File: src/rtl/pc_unit.sv
// Program-counter unit: holds the architectural PC, picks the next PC from
// trap / mret / redirect / stall / sequential sources, and gates fetch through a BOOT/RUN/HALT FSM.
module pc_unit #(
  parameter int          XLEN         = 32,
  parameter logic [63:0] RESET_VECTOR = 64'h8000_0000,
  parameter int          IALIGN       = 32
) (
  input  logic            clk,
  input  logic            rst,
  input  logic            stall,
  input  logic            inc_half,
  input  logic            redirect_valid,
  input  logic [XLEN-1:0] redirect_target,
  input  logic            trap_valid,
  input  logic [XLEN-1:0] trap_vector,
  input  logic [XLEN-1:0] trap_epc,
  input  logic            mret,
  input  logic            halt_req,
  input  logic            resume,
  output logic [XLEN-1:0] pc,
  output logic [XLEN-1:0] pc_plus,
  output logic            fetch_valid,
  output logic [XLEN-1:0] epc,
  output logic            misalign,
  output logic [XLEN-1:0] misalign_addr,
  output logic            halted
);

  localparam logic [XLEN-1:0] RST_PC    = RESET_VECTOR[XLEN-1:0];
  localparam logic [XLEN-1:0] TRAP_MASK = {{(XLEN-2){1'b1}}, 2'b00};
  localparam logic [XLEN-1:0] EPC_MASK  = (IALIGN == 16) ? {{(XLEN-1){1'b1}}, 1'b0}
                                                         : {{(XLEN-2){1'b1}}, 2'b00};

  typedef enum logic [1:0] {BOOT, RUN, HALT} state_t;

  state_t          state;
  logic            half_step;
  logic            target_misaligned;
  logic [XLEN-1:0] next_pc;
  logic            take_misalign;

  assign half_step         = (IALIGN == 16) && inc_half;
  assign pc_plus           = pc + (half_step ? XLEN'(2) : XLEN'(4));
  assign target_misaligned = (IALIGN == 16) ? redirect_target[0] : (|redirect_target[1:0]);

  // Next-PC selection while running; a misaligned redirect holds pc and only flags it.
  always_comb begin
    next_pc       = pc;
    take_misalign = 1'b0;
    if (trap_valid) begin
      next_pc = trap_vector & TRAP_MASK;
    end else if (mret) begin
      next_pc = epc;
    end else if (redirect_valid) begin
      if (target_misaligned) begin
        take_misalign = 1'b1;
      end else begin
        next_pc = redirect_target;
      end
    end else if (!stall) begin
      next_pc = pc_plus;
    end
  end

  always_ff @(posedge clk or posedge rst) begin
    if (rst) begin
      state         <= BOOT;
      pc            <= RST_PC;
      epc           <= '0;
      misalign      <= 1'b0;
      misalign_addr <= '0;
      halted        <= 1'b0;
      fetch_valid   <= 1'b0;
    end else begin
      misalign <= 1'b0;
      case (state)
        BOOT: begin
          state       <= RUN;
          fetch_valid <= 1'b1;
        end
        RUN: begin
          pc <= next_pc;
          if (trap_valid) begin
            epc <= trap_epc & EPC_MASK;
          end
          if (take_misalign) begin
            misalign      <= 1'b1;
            misalign_addr <= redirect_target;
          end
          // The PC update of the halting cycle still commits.
          if (halt_req) begin
            state       <= HALT;
            fetch_valid <= 1'b0;
            halted      <= 1'b1;
          end
        end
        HALT: begin
          if (trap_valid) begin
            pc  <= trap_vector & TRAP_MASK;
            epc <= trap_epc & EPC_MASK;
          end
          if (resume) begin
            state       <= RUN;
            fetch_valid <= 1'b1;
            halted      <= 1'b0;
          end
        end
        default: begin
          state       <= BOOT;
          fetch_valid <= 1'b0;
          halted      <= 1'b0;
        end
      endcase
    end
  end

endmodule

File: config.mk
export PLATFORM = ihp-sg13g2
export DESIGN_NAME = pc_unit
export DESIGN_NICKNAME = d
export VERILOG_FILES = /design/src/rtl/pc_unit.sv
export SDC_FILE = /design/constraint.sdc
export NUM_CORES = 1
export LEC_CHECK = 0
export BUFFER_PORTS_ARGS = -buffer_cell sg13g2_buf_4
export CAP_MARGIN = 5
export CORE_ASPECT_RATIO = 2
export CORE_MARGIN = 24
export CORE_UTILIZATION = 55
export CTS_CLUSTER_DIAMETER = 60
export CTS_CLUSTER_SIZE = 4
export DETAILED_ROUTE_END_ITERATION = 6
export GPL_TIMING_DRIVEN = 0
export PLACE_DENSITY = 0.95
export SLEW_MARGIN = 20
export SYNTH_ARGS = -nofsm -noshare
export SYNTH_HDL_FRONTEND = slang
export SYNTH_SLANG_ARGS = --single-unit
File: constraint.sdc
create_clock -name clk -period 7.3 [get_ports clk]
set_input_delay 1.46 -clock clk [delete_from_list [all_inputs] [get_ports clk]]
set_output_delay 1.46 -clock clk [all_outputs]
set_load 0.01 [all_outputs]
==> results.sh, run 1 <==
export IMPL_status="complete, but fails checks"
export IMPL_violations="fanout limit"
export IMPL_clk_latency_ps=300
export IMPL_drv_fanout=1
export IMPL_post_cts_repair_setup_buffers=0
export IMPL_place_ws_ps=4040
export IMPL_rows=49
export IMPL_layout_commonest_cell="buf_4"
export IMPL_startpoint_type="flop"
export IMPL_initial_utilization_pct=56.8
export IMPL_slowest_delay_ps=300
export IMPL_nWellTaps=0
export IMPL_ys_warn_count=1
export IMPL_crit_type="flop to output pin"
export IMPL_setup_slack_ps=3780
export IMPL_wl_um=35600
export IMPL_io_buffers=226
export IMPL_setup_viol=0
export IMPL_syn_inst=578
export IMPL_antenna_found_initial=0
export IMPL_worstPathRequired_ps=5840
export IMPL_drt_pass1_iter_count=5
export IMPL_min_path_type="flop to flop"
export IMPL_die_height_um=239
export IMPL_vias_per_cell=7.06
export IMPL_ant_nets=0
export IMPL_dp_hpwl_um=29200
export IMPL_fin_crit_sh_pct=48.2
export IMPL_syn_cell_area_mm2=0.00999
export IMPL_finalPower_uw=2930
export IMPL_slew_violations=0
export IMPL_grt_pass1_vias=5772
export IMPL_grt_pass1_wl_um=49800
export IMPL_rsz0062_at_grt="no"
export IMPL_clk_pin_slew_ps=30
export IMPL_vias=6244
export IMPL_tightest_slew_ps=529
export IMPL_num_antenna_cells=0
export IMPL_ys_types=33
export IMPL_fin_util_pct=82.1
export IMPL_drt_iter0_markers=715
export IMPL_synth_main_ff_cell="dfrbpq_1"
export IMPL_numPlacedInstances=854
export IMPL_avgSynthCellArea_um2=17.3
export IMPL_min_period_ps=3520
export IMPL_cts_max_path_buffers=2
export IMPL_drc_errors=0
export IMPL_drive_above_1_share_pct=30.7
export IMPL_powerDensity_mw_per_mm2=203
export IMPL_coreArea_mm2=0.0176
export IMPL_cp_data_arrival_time_ps=2060
export IMPL_h_tree_depth=4
export IMPL_ctsResizeCount=0
export IMPL_dieArea_mm2=0.0342
export IMPL_max_vdd_ir_drop_v=0.00221
export IMPL_areaGrowthSynthToFinish_pct=44.7
export IMPL_final_nets=978
export IMPL_overflow=0
export IMPL_leakagePower_uw=0.351
export IMPL_cp_slowest_cell="nand4_1"
export IMPL_drv_cap=0
export IMPL_ys_ff_latch=98
export IMPL_finClkSkew_ps=12.9
export IMPL_routedWlPerCell_um=40.3
export IMPL_numCtsBuffers=17
export IMPL_ios=236
export IMPL_hold_buffers=0
export IMPL_cts_sinks=98
export IMPL_cts_root_buffer="buf_8"
export IMPL_tritoncts="built"
export IMPL_crit_chain="nand3_1 -> nor3_1 -> buf_2 -> buf_1 -> nand4_1 -> or2_1 -> xnor2_1 -> buf_4"
export IMPL_max_freq_ghz=0.284
export IMPL_grt_max_degree=17
export IMPL_grt_use_total_pct=14.0
export IMPL_slew_headroom_pct=78.9
export IMPL_routabilityCongestion=0.605
export IMPL_seq_area_frac_synth_pct=48.1
export IMPL_hold_viol=0
export IMPL_final_cell_mix="buf_4 (233), dfrbpq_1 (98), buf_1 (79), o21ai_1 (64), mux2_1 (58)"
export IMPL_die_w_um=143
export IMPL_setup_tns_ps=0
export IMPL_final_cells=885
export IMPL_endpoint_kind="output pin"
export IMPL_crit_path_max_fanout=8
[report_power, final]
| part | internal, µW | switching, µW |
|---|---|---|
| clock | 334 | 169 |
| combinational | 631 | 561 |
| sequential | 1080 | 154 |
| total | 2050 | 885 |
[final cells by class]
cell class	instances	area (µm²)
clock inverter	14	76.2
multi-input combinational	399	4430
fill	603	3140
tie	2	14.5
sequential	98	4800
timing repair buffer	275	3640
inverter	24	131
buffer	56	622
clock buffer	17	749
[final timing paths]
path,start,end,slack [ps],cells past startpoint
worst max register to register,fetch_valid,pc[19],5410,11
worst min-delay path,pc[0],pc[0],290,1
worst min register to register,pc[0],pc[0],290,1
max in group asynchronous,rst,epc[11],5230,5
min in group asynchronous,rst,misalign_addr[30],1670,3
worst max-delay path,pc[6],pc_plus[19],3780,8
[cells by family (layout without fill, tap and decap cells)]
logic type | after synthesis | in the layout | synth area share, %
AO/OA/AOI/OAI | 136 | 136 | 13.5
XOR/XNOR | 29 | 29 | 4.21
buffers and inverters | 80 | 386 | 7.54
flip-flops | 98 | 98 | 48.1
multiplexers | 58 | 58 | 10.5
other | 1 | 2 | 0.0727
AND/OR/NAND/NOR | 176 | 176 | 16.1
[cell usage after synthesis (9+ instances only)]
master     n  area, µm²
nand4_1   11        120
buf_1     30        218
nand3_1   19        172
a22oi_1   11        119
mux2_1    58       1050
a21oi_1   41        372
buf_2     10       90.7
dfrbpq_1  98       4800
xnor2_1   21        305
a221oi_1  10        145
nor3_1    18        163
nand2_1   41        298
nand2b_1  13        118
buf_8      9        212
a21o_1    10        127
inv_1     24        131
nor2_1    29        210
o21ai_1   64        581
[metrics by stage]
| step | hold slack [ps] | cell area [µm²] |
|---|---|---|
| floorplan | 292 | 10000 |
| global placement | 278 | 13300 |
| detailed placement | 286 | 13600 |
| CTS | 298 | 14500 |
| global route | 314 | 14500 |
| finish | 291 | 14500 |
[worst max-delay path, delay by kind of cell, from the launching register on]
kind | cells | cell delay, ps
flip-flops | 1 | 250
AND/OR/NAND/NOR | 4 | 950
buffers and inverters | 3 | 470
XOR/XNOR | 1 | 80
[metal layers]
layer   GRT usage (%)  up-vias  wire length, µm
Metal5              0        -              124
Metal4           3.19       18             4820
Metal3           19.1      552            14300
Metal2           35.8     2961            16400
Metal1              -     2713                -
[sequential cells by signal, summed over array words and instances, names as in the netlist]
name / flops
epc: 30
fetch_valid: 1
halted: 1
misalign: 1
misalign_addr: 32
pc: 32
state: 1
(Power assumes the default switching activity.)
==> inputs of run 2 (changes only) <==
--- a/config.mk
+++ b/config.mk
@@ -5,16 +5,17 @@
 export SDC_FILE = /design/constraint.sdc
 export NUM_CORES = 1
 export LEC_CHECK = 0
+export ABC_AREA = 1
 export BUFFER_PORTS_ARGS = -buffer_cell sg13g2_buf_4
 export CAP_MARGIN = 5
 export CORE_ASPECT_RATIO = 2
 export CORE_MARGIN = 24
-export CORE_UTILIZATION = 55
+export CORE_UTILIZATION = 50
 export CTS_CLUSTER_DIAMETER = 60
 export CTS_CLUSTER_SIZE = 4
 export DETAILED_ROUTE_END_ITERATION = 6
 export GPL_TIMING_DRIVEN = 0
-export PLACE_DENSITY = 0.95
+export PLACE_DENSITY = 0.91
 export SLEW_MARGIN = 20
 export SYNTH_ARGS = -nofsm -noshare
 export SYNTH_HDL_FRONTEND = slang
==> constraint.sdc (replaced) <==
create_clock -name clk -period 3.47 [get_ports clk]
set_input_delay 0.694 -clock clk [delete_from_list [all_inputs] [get_ports clk]]
set_output_delay 0.694 -clock clk [all_outputs]
set_load 0.01 [all_outputs]
==> run 2 against run 1 <==
Net effect:
- the run still ends with fanout limit unresolved
- register-to-register slack got worse by 4400 ps
- worst setup slack got worse by 3500 ps
- combinational power is 93% higher
- flip-flop and latch count unchanged
- non-clock buffer count is 2 lower
- clock power up 110%
- global-route usage down 1.2 points
- sequential power increased by 110%
- sequential share of layout area rose by 1.2 points
- clock skew fell by 6.5 ps
- critical path type unchanged
==> results.sh, run 2 <==
export IMPL_avgSynthCellArea_um2=15.7
export IMPL_crit_path_max_fanout=6
export IMPL_numCtsBuffers=17
export IMPL_ys_ff_latch=98
export IMPL_drv_cap=0
export IMPL_synth_main_ff_cell="dfrbpq_1"
export IMPL_r2r_end="pc[30]"
export IMPL_synth_xor_area_share_pct=2.79
export IMPL_grt_max_degree=17
export IMPL_p_switching_uw=1820
export IMPL_metal2_usage_pct=34.3
export IMPL_grt_use_total_pct=12.8
export IMPL_syn_cell_area_mm2=0.00936
export IMPL_antenna_found_initial=0
export IMPL_yosysTopAreaCell="dfrbpq_1"
export IMPL_grt_pass1_vias=5690
export IMPL_io_buffers=227
export IMPL_yosys_top_cells_count="a21oi_1 (103), dfrbpq_1 (98), nand2_1 (77)"
export IMPL_global_route_peak_usage_layer="Metal2"
export IMPL_setup_slack_ps=268
export IMPL_p_sw_share_pct=30.6
export IMPL_ys_warn_count=1
export IMPL_coreArea_mm2=0.0182
export IMPL_leakagePower_uw=0.407
export IMPL_cts_root_buffer="buf_8"
export IMPL_synth_top_area_share_pct=51.3
export IMPL_yosys_area_share_simple_pct=14.9
export IMPL_clk_latency_ps=300
export IMPL_routedWlPerCell_um=36.3
export IMPL_crit_type="flop to output pin"
export IMPL_num_antenna_cells=0
export IMPL_pwr_share_seq_pct=43.6
export IMPL_status="complete, but fails checks"
export IMPL_fin_crit_sh_pct=92.3
export IMPL_die_w_um=145
export IMPL_endpoint_kind="output pin"
export IMPL_top_regs="misalign_addr (32), pc (32), epc (30)"
export IMPL_clk_pin_slew_ps=30
export IMPL_nWellTaps=0
export IMPL_slew_violations=0
export IMPL_place_ws_ps=46.6
export IMPL_synthTopCellsByArea="dfrbpq_1 (51%), a21oi_1 (10%), mux2_1 (6.6%)"
export IMPL_hold_viol=0
export IMPL_dp_hpwl_um=28000
export IMPL_wl_um=33300
export IMPL_drv_fanout=1
export IMPL_use_metal4_pct=1.72
export IMPL_p_comb_share_pct=38.7
export IMPL_tritoncts="built"
export IMPL_max_freq_ghz=0.312
export IMPL_initial_utilization_pct=51.3
export IMPL_crit_end="pc_plus[30]"
export IMPL_r2r_cells=18
export IMPL_ant_nets=0
export IMPL_reg2reg_slack_ps=1060
export IMPL_violations="fanout limit"
export IMPL_seq_area_mm2=0.00480
export IMPL_finClkSkew_ps=6.49
export IMPL_whs_ps=287
export IMPL_drc_errors=0
export IMPL_cts_max_path_buffers=2
export IMPL_grt_use_metal3_pct=17.6
export IMPL_slew_headroom_pct=88.5
export IMPL_final_nets=1011
export IMPL_ctsResizeCount=0
export IMPL_startpoint_type="flop"
export IMPL_n_fill_cell=726
export IMPL_drt_iter0_markers=551
export IMPL_multi_input_area_mm2=0.00389
export IMPL_drt_pass1_iter_count=4
export IMPL_post_synth_top_count_cell="a21oi_1"
export IMPL_final_cells=918
export IMPL_h_tree_depth=4
export IMPL_max_vdd_ir_drop_v=0.00645
export IMPL_numPlacedInstances=873
export IMPL_routabilityCongestion=0.634
export IMPL_synth_mux_area_share_pct=6.59
export IMPL_dieArea_mm2=0.0350
export IMPL_final_cell_mix="buf_4 (232), a21oi_1 (103), dfrbpq_1 (98), buf_1 (90), nand2_1 (77)"
export IMPL_rows=50
export IMPL_die_height_um=242
export IMPL_synth_comb_area_leader="compound AO/OA/AOI/OAI gates"
export IMPL_min_period_ps=3200
export IMPL_drive_above_1_share_pct=30.0
export IMPL_cts_sinks=98
export IMPL_p_clk_share_pct=17.7
export IMPL_cp_data_arrival_time_ps=2510
export IMPL_vias=6071
export IMPL_ios=236
export IMPL_overflow=0
export IMPL_areaGrowthSynthToFinish_pct=49.2
export IMPL_critPathLaunch="pc[2]"
export IMPL_synth_compound_area_share_pct=17.2
export IMPL_powerDensity_mw_per_mm2=426
export IMPL_rsz0062_at_grt="no"
export IMPL_worstPathRequired_ps=2780
export IMPL_hold_depth=1
export IMPL_tightest_slew_ps=288
export IMPL_ys_types=28
export IMPL_layout_commonest_cell="buf_4"
export IMPL_internal_power_uw=4130
export IMPL_min_path_type="flop to flop"
export IMPL_setup_viol=0
export IMPL_vias_per_cell=6.61
export IMPL_setup_tns_ps=0
export IMPL_reg2reg_from="pc[2]"
export IMPL_grt_pass1_wl_um=47600
export IMPL_syn_inst=595
export IMPL_seq_area_frac_synth_pct=51.3
run 2: cells by family after synthesis:
group | Yosys count
simple gates | 167
buf+inv | 102
xor+xnor | 18
mux | 34
compound gates | 175
other cells | 1
flops | 98
run 2: cell type report:
| cell class | count | area share [%] |
|---|---|---|
| repair buffers | 291 | 27.0 |
| clock inverters | 14 | 0.546 |
| flip-flops and latches | 98 | 34.4 |
| clock buffers | 17 | 5.37 |
| plain buffers | 38 | 2.23 |
| inverters | 64 | 2.55 |
| multi-input cells | 394 | 27.8 |
| tie cells | 2 | 0.104 |
run 2: metrics by stage:
step	area (µm²)	utilization (%)	power [µW]
floorplan	9370	-	3460
global placement	12700	69.5	4700
detailed placement	13000	71.4	4860
CTS	13900	76.2	5940
global route	14000	76.6	6200
finish	14000	76.6	5950
run 2: layer usage:
metal / wire length, µm / part of all wire [%]
Metal2: 16000 / 48
Metal3: 13600 / 41
Metal4: 3640 / 11
Metal5: 56 / 0.17
run 2: worst max-delay path, cell delays in order (launching register included):
cell and delay, ps:
dfrbpq_1 240, nand2_2 110, nor3_2 150, nand4_1 130, buf_2 120, nor3_2 130
nand4_1 130, buf_2 120, nor3_2 80, buf_2 140, nand4_1 140, buf_4 120
nor4_2 220, nand3_1 180, nand2_1 100, buf_4 110
run 2: power groups by stage:
stage          sequential, µW  clock (µW)  combinational (µW)
6_report                 2590        1060                2300
5_1_grt                  2640        1100                2460
4_1_cts                  2590        1060                2290
3_5_place_dp             2600           0                2260
3_3_place_gp             2580           0                2120
2_1_floorplan            2610           0                 849
run 2: what timing repair did:
| action | in CTS | in global routing |
|---|---|---|
| hold buffers | 0 | 0 |
| gates cloned | 0 | 0 |
| setup buffers | 4 | 9 |
| endpoints found under the setup margin | 6 | 7 |
| pin swaps | 5 | 3 |
run 2: worst min path at each step:
| stage | from | to | slack [ps] |
|---|---|---|---|
| finish | pc[0] | pc[0] | 290 |
| global placement | pc[0] | pc[0] | 280 |
| detailed placement | pc[0] | pc[0] | 280 |
| global route | pc[0] | pc[0] | 310 |
| CTS | pc[0] | pc[0] | 290 |
| floorplan | pc[31] | pc[31] | 280 |
==> inputs of run 3 (changes only) <==
--- a/config.mk
+++ b/config.mk
@@ -9,13 +9,12 @@
 export BUFFER_PORTS_ARGS = -buffer_cell sg13g2_buf_4
 export CAP_MARGIN = 5
 export CORE_ASPECT_RATIO = 2
-export CORE_MARGIN = 24
 export CORE_UTILIZATION = 50
 export CTS_CLUSTER_DIAMETER = 60
 export CTS_CLUSTER_SIZE = 4
 export DETAILED_ROUTE_END_ITERATION = 6
 export GPL_TIMING_DRIVEN = 0
-export PLACE_DENSITY = 0.91
+export PLACE_DENSITY = 0.93
 export SLEW_MARGIN = 20
 export SYNTH_ARGS = -nofsm -noshare
 export SYNTH_HDL_FRONTEND = slang
==> constraint.sdc (replaced) <==
create_clock -name clk -period 3.47 [get_ports clk]
set_input_delay 0.694 -clock clk [delete_from_list [all_inputs] [get_ports clk]]
set_output_delay 0.694 -clock clk [all_outputs]
set_load 0.005 [all_outputs]
==> run 3 against run 2 <==
Net effect:
- the run still ends with fanout limit unresolved
- final cell count shrank 0.54%
- register-to-register slack worse by 50 ps
- sequential share of layout area increased by 0.090 points
- clock power barely moved
- final area fell by 0.26%
- combinational power down 7%
==> results.sh, run 3 (same netlist as run 2, synthesis figures left out) <==
export IMPL_max_vdd_ir_drop_v=0.00397
export IMPL_nWellTaps=0
export IMPL_grt_pass1_vias=5535
export IMPL_grt_use_total_pct=14.4
export IMPL_coreArea_mm2=0.0182
export IMPL_drv_cap=0
export IMPL_rsz0062_at_grt="no"
export IMPL_crit_type="flop to output pin"
export IMPL_ant_nets=0
export IMPL_min_path_type="flop to flop"
export IMPL_crit_buf_inv=4
export IMPL_numCtsBuffers=17
export IMPL_cp_top_family="simple AND/OR/NAND/NOR gates"
export IMPL_cts_sinks=98
export IMPL_slew_headroom_pct=89.0
export IMPL_final_nets=1006
export IMPL_leakagePower_uw=0.409
export IMPL_fin_area_mm2=0.0139
export IMPL_min_period_ps=3200
export IMPL_hold_viol=0
export IMPL_die_w_um=132
export IMPL_initial_utilization_pct=51.3
export IMPL_final_cells=913
export IMPL_status="complete, but fails checks"
export IMPL_max_freq_ghz=0.312
export IMPL_crit_path_max_fanout=6
export IMPL_tightest_slew_ps=275
export IMPL_startpoint_type="flop"
export IMPL_n_fill_cell=720
export IMPL_layout_commonest_cell="buf_4"
export IMPL_grt_pass1_wl_um=45200
export IMPL_drive_above_1_share_pct=30.1
export IMPL_cts_root_buffer="buf_8"
export IMPL_violations="fanout limit"
export IMPL_vias=5824
export IMPL_clk_latency_ps=300
export IMPL_cp_slowest_cell="dfrbpq_1"
export IMPL_vias_per_cell=6.38
export IMPL_crit_chain="nand2_2 -> nor3_2 -> nand4_1 -> buf_2 -> nor3_2 -> nand4_1 -> buf_2 -> nor3_2 -> nand4_1 -> buf_2 -> nor4_2 -> nand3_1 -> nand2_1 -> buf_4"
export IMPL_clk_pin_slew_ps=30
export IMPL_placed_area_mm2=0.0130
export IMPL_setup_tns_ps=0
export IMPL_routedWlPerCell_um=34.5
export IMPL_dieArea_mm2=0.0301
export IMPL_dp_hpwl_um=25300
export IMPL_wl_um=31500
export IMPL_endpoint_kind="output pin"
export IMPL_worstPathRequired_ps=2780
export IMPL_routabilityCongestion=0.576
export IMPL_drt_iter0_markers=516
export IMPL_die_height_um=229
export IMPL_finClkSkew_ps=5.71
export IMPL_ios=236
export IMPL_drt_pass1_iter_count=5
export IMPL_powerDensity_mw_per_mm2=417
export IMPL_io_buffers=227
export IMPL_slowest_delay_ps=240
export IMPL_cts_max_path_buffers=2
export IMPL_ctsResizeCount=0
export IMPL_tritoncts="built"
export IMPL_fin_crit_sh_pct=92.2
export IMPL_whs_ps=307
export IMPL_numPlacedInstances=873
export IMPL_grt_max_degree=17
export IMPL_areaGrowthSynthToFinish_pct=48.8
export IMPL_slew_violations=0
export IMPL_h_tree_depth=4
export IMPL_cp_data_arrival_time_ps=2510
export IMPL_reg2reg_slack_ps=1010
export IMPL_drv_fanout=1
export IMPL_hold_buffers=0
export IMPL_antenna_found_initial=0
export IMPL_final_cell_mix="buf_4 (232), a21oi_1 (103), dfrbpq_1 (98), buf_1 (85), nand2_1 (77)"
export IMPL_num_antenna_cells=0
export IMPL_overflow=0
export IMPL_rows=50
export IMPL_drc_errors=0
export IMPL_setup_viol=0
export IMPL_top_regs="misalign_addr (32), pc (32), epc (30)"
[run 3: power breakdown]
part	switching, µW	internal, µW	total, µW
sequential	317	2280	2600
clock	365	703	1070
combinational	995	1150	2150
[run 3: worst paths after layout]
path / cells after the start / from / end
setup / recovery: 14 / pc[3] / pc_plus[29]
hold / removal: 1 / pc[0] / pc[0]
setup reg to reg: 16 / pc[3] / pc[28]
hold reg to reg: 1 / pc[0] / pc[0]
max in group asynchronous: 5 / rst / epc[11]
min in group asynchronous: 3 / rst / misalign_addr[9]
[run 3: final cells by class]
class | count | area (µm²) | area share [%]
inverters | 64 | 356 | 2.55
tie cells | 2 | 14.5 | 0.104
clock inverters | 14 | 76.2 | 0.547
flip-flops and latches | 98 | 4800 | 34.5
repair buffers | 286 | 3740 | 26.8
clock buffers | 17 | 749 | 5.38
multi-input cells | 394 | 3890 | 27.9
plain buffers | 38 | 312 | 2.24
[run 3: through the flow]
stage	util (%)	setup WS, ps	power (µW)
finish	76.4	269	5810
global route	76.4	32.5	6050
CTS	76.2	81.3	5800
detailed placement	71.4	109	4680
global placement	69.5	195	4560
floorplan	-	880	3330
[run 3: per-layer routing]
layer   GRT usage [%]  share of wire [%]  vias to the layer above  wire length [µm]
Metal2           39.6                 50                     2721             15800
Metal1              -                  -                     2686                 -
Metal4           1.94                 10                       27              3290
Metal5              0               0.25                        -                79
Metal3           19.0                 39                      390             12400
[run 3: what timing repair did]
action / CTS / global route
endpoints found under the hold margin: 0 / 0
pin swaps: 4 / 2
setup buffers: 5 / 4
setup endpoints to repair: 6 / 6
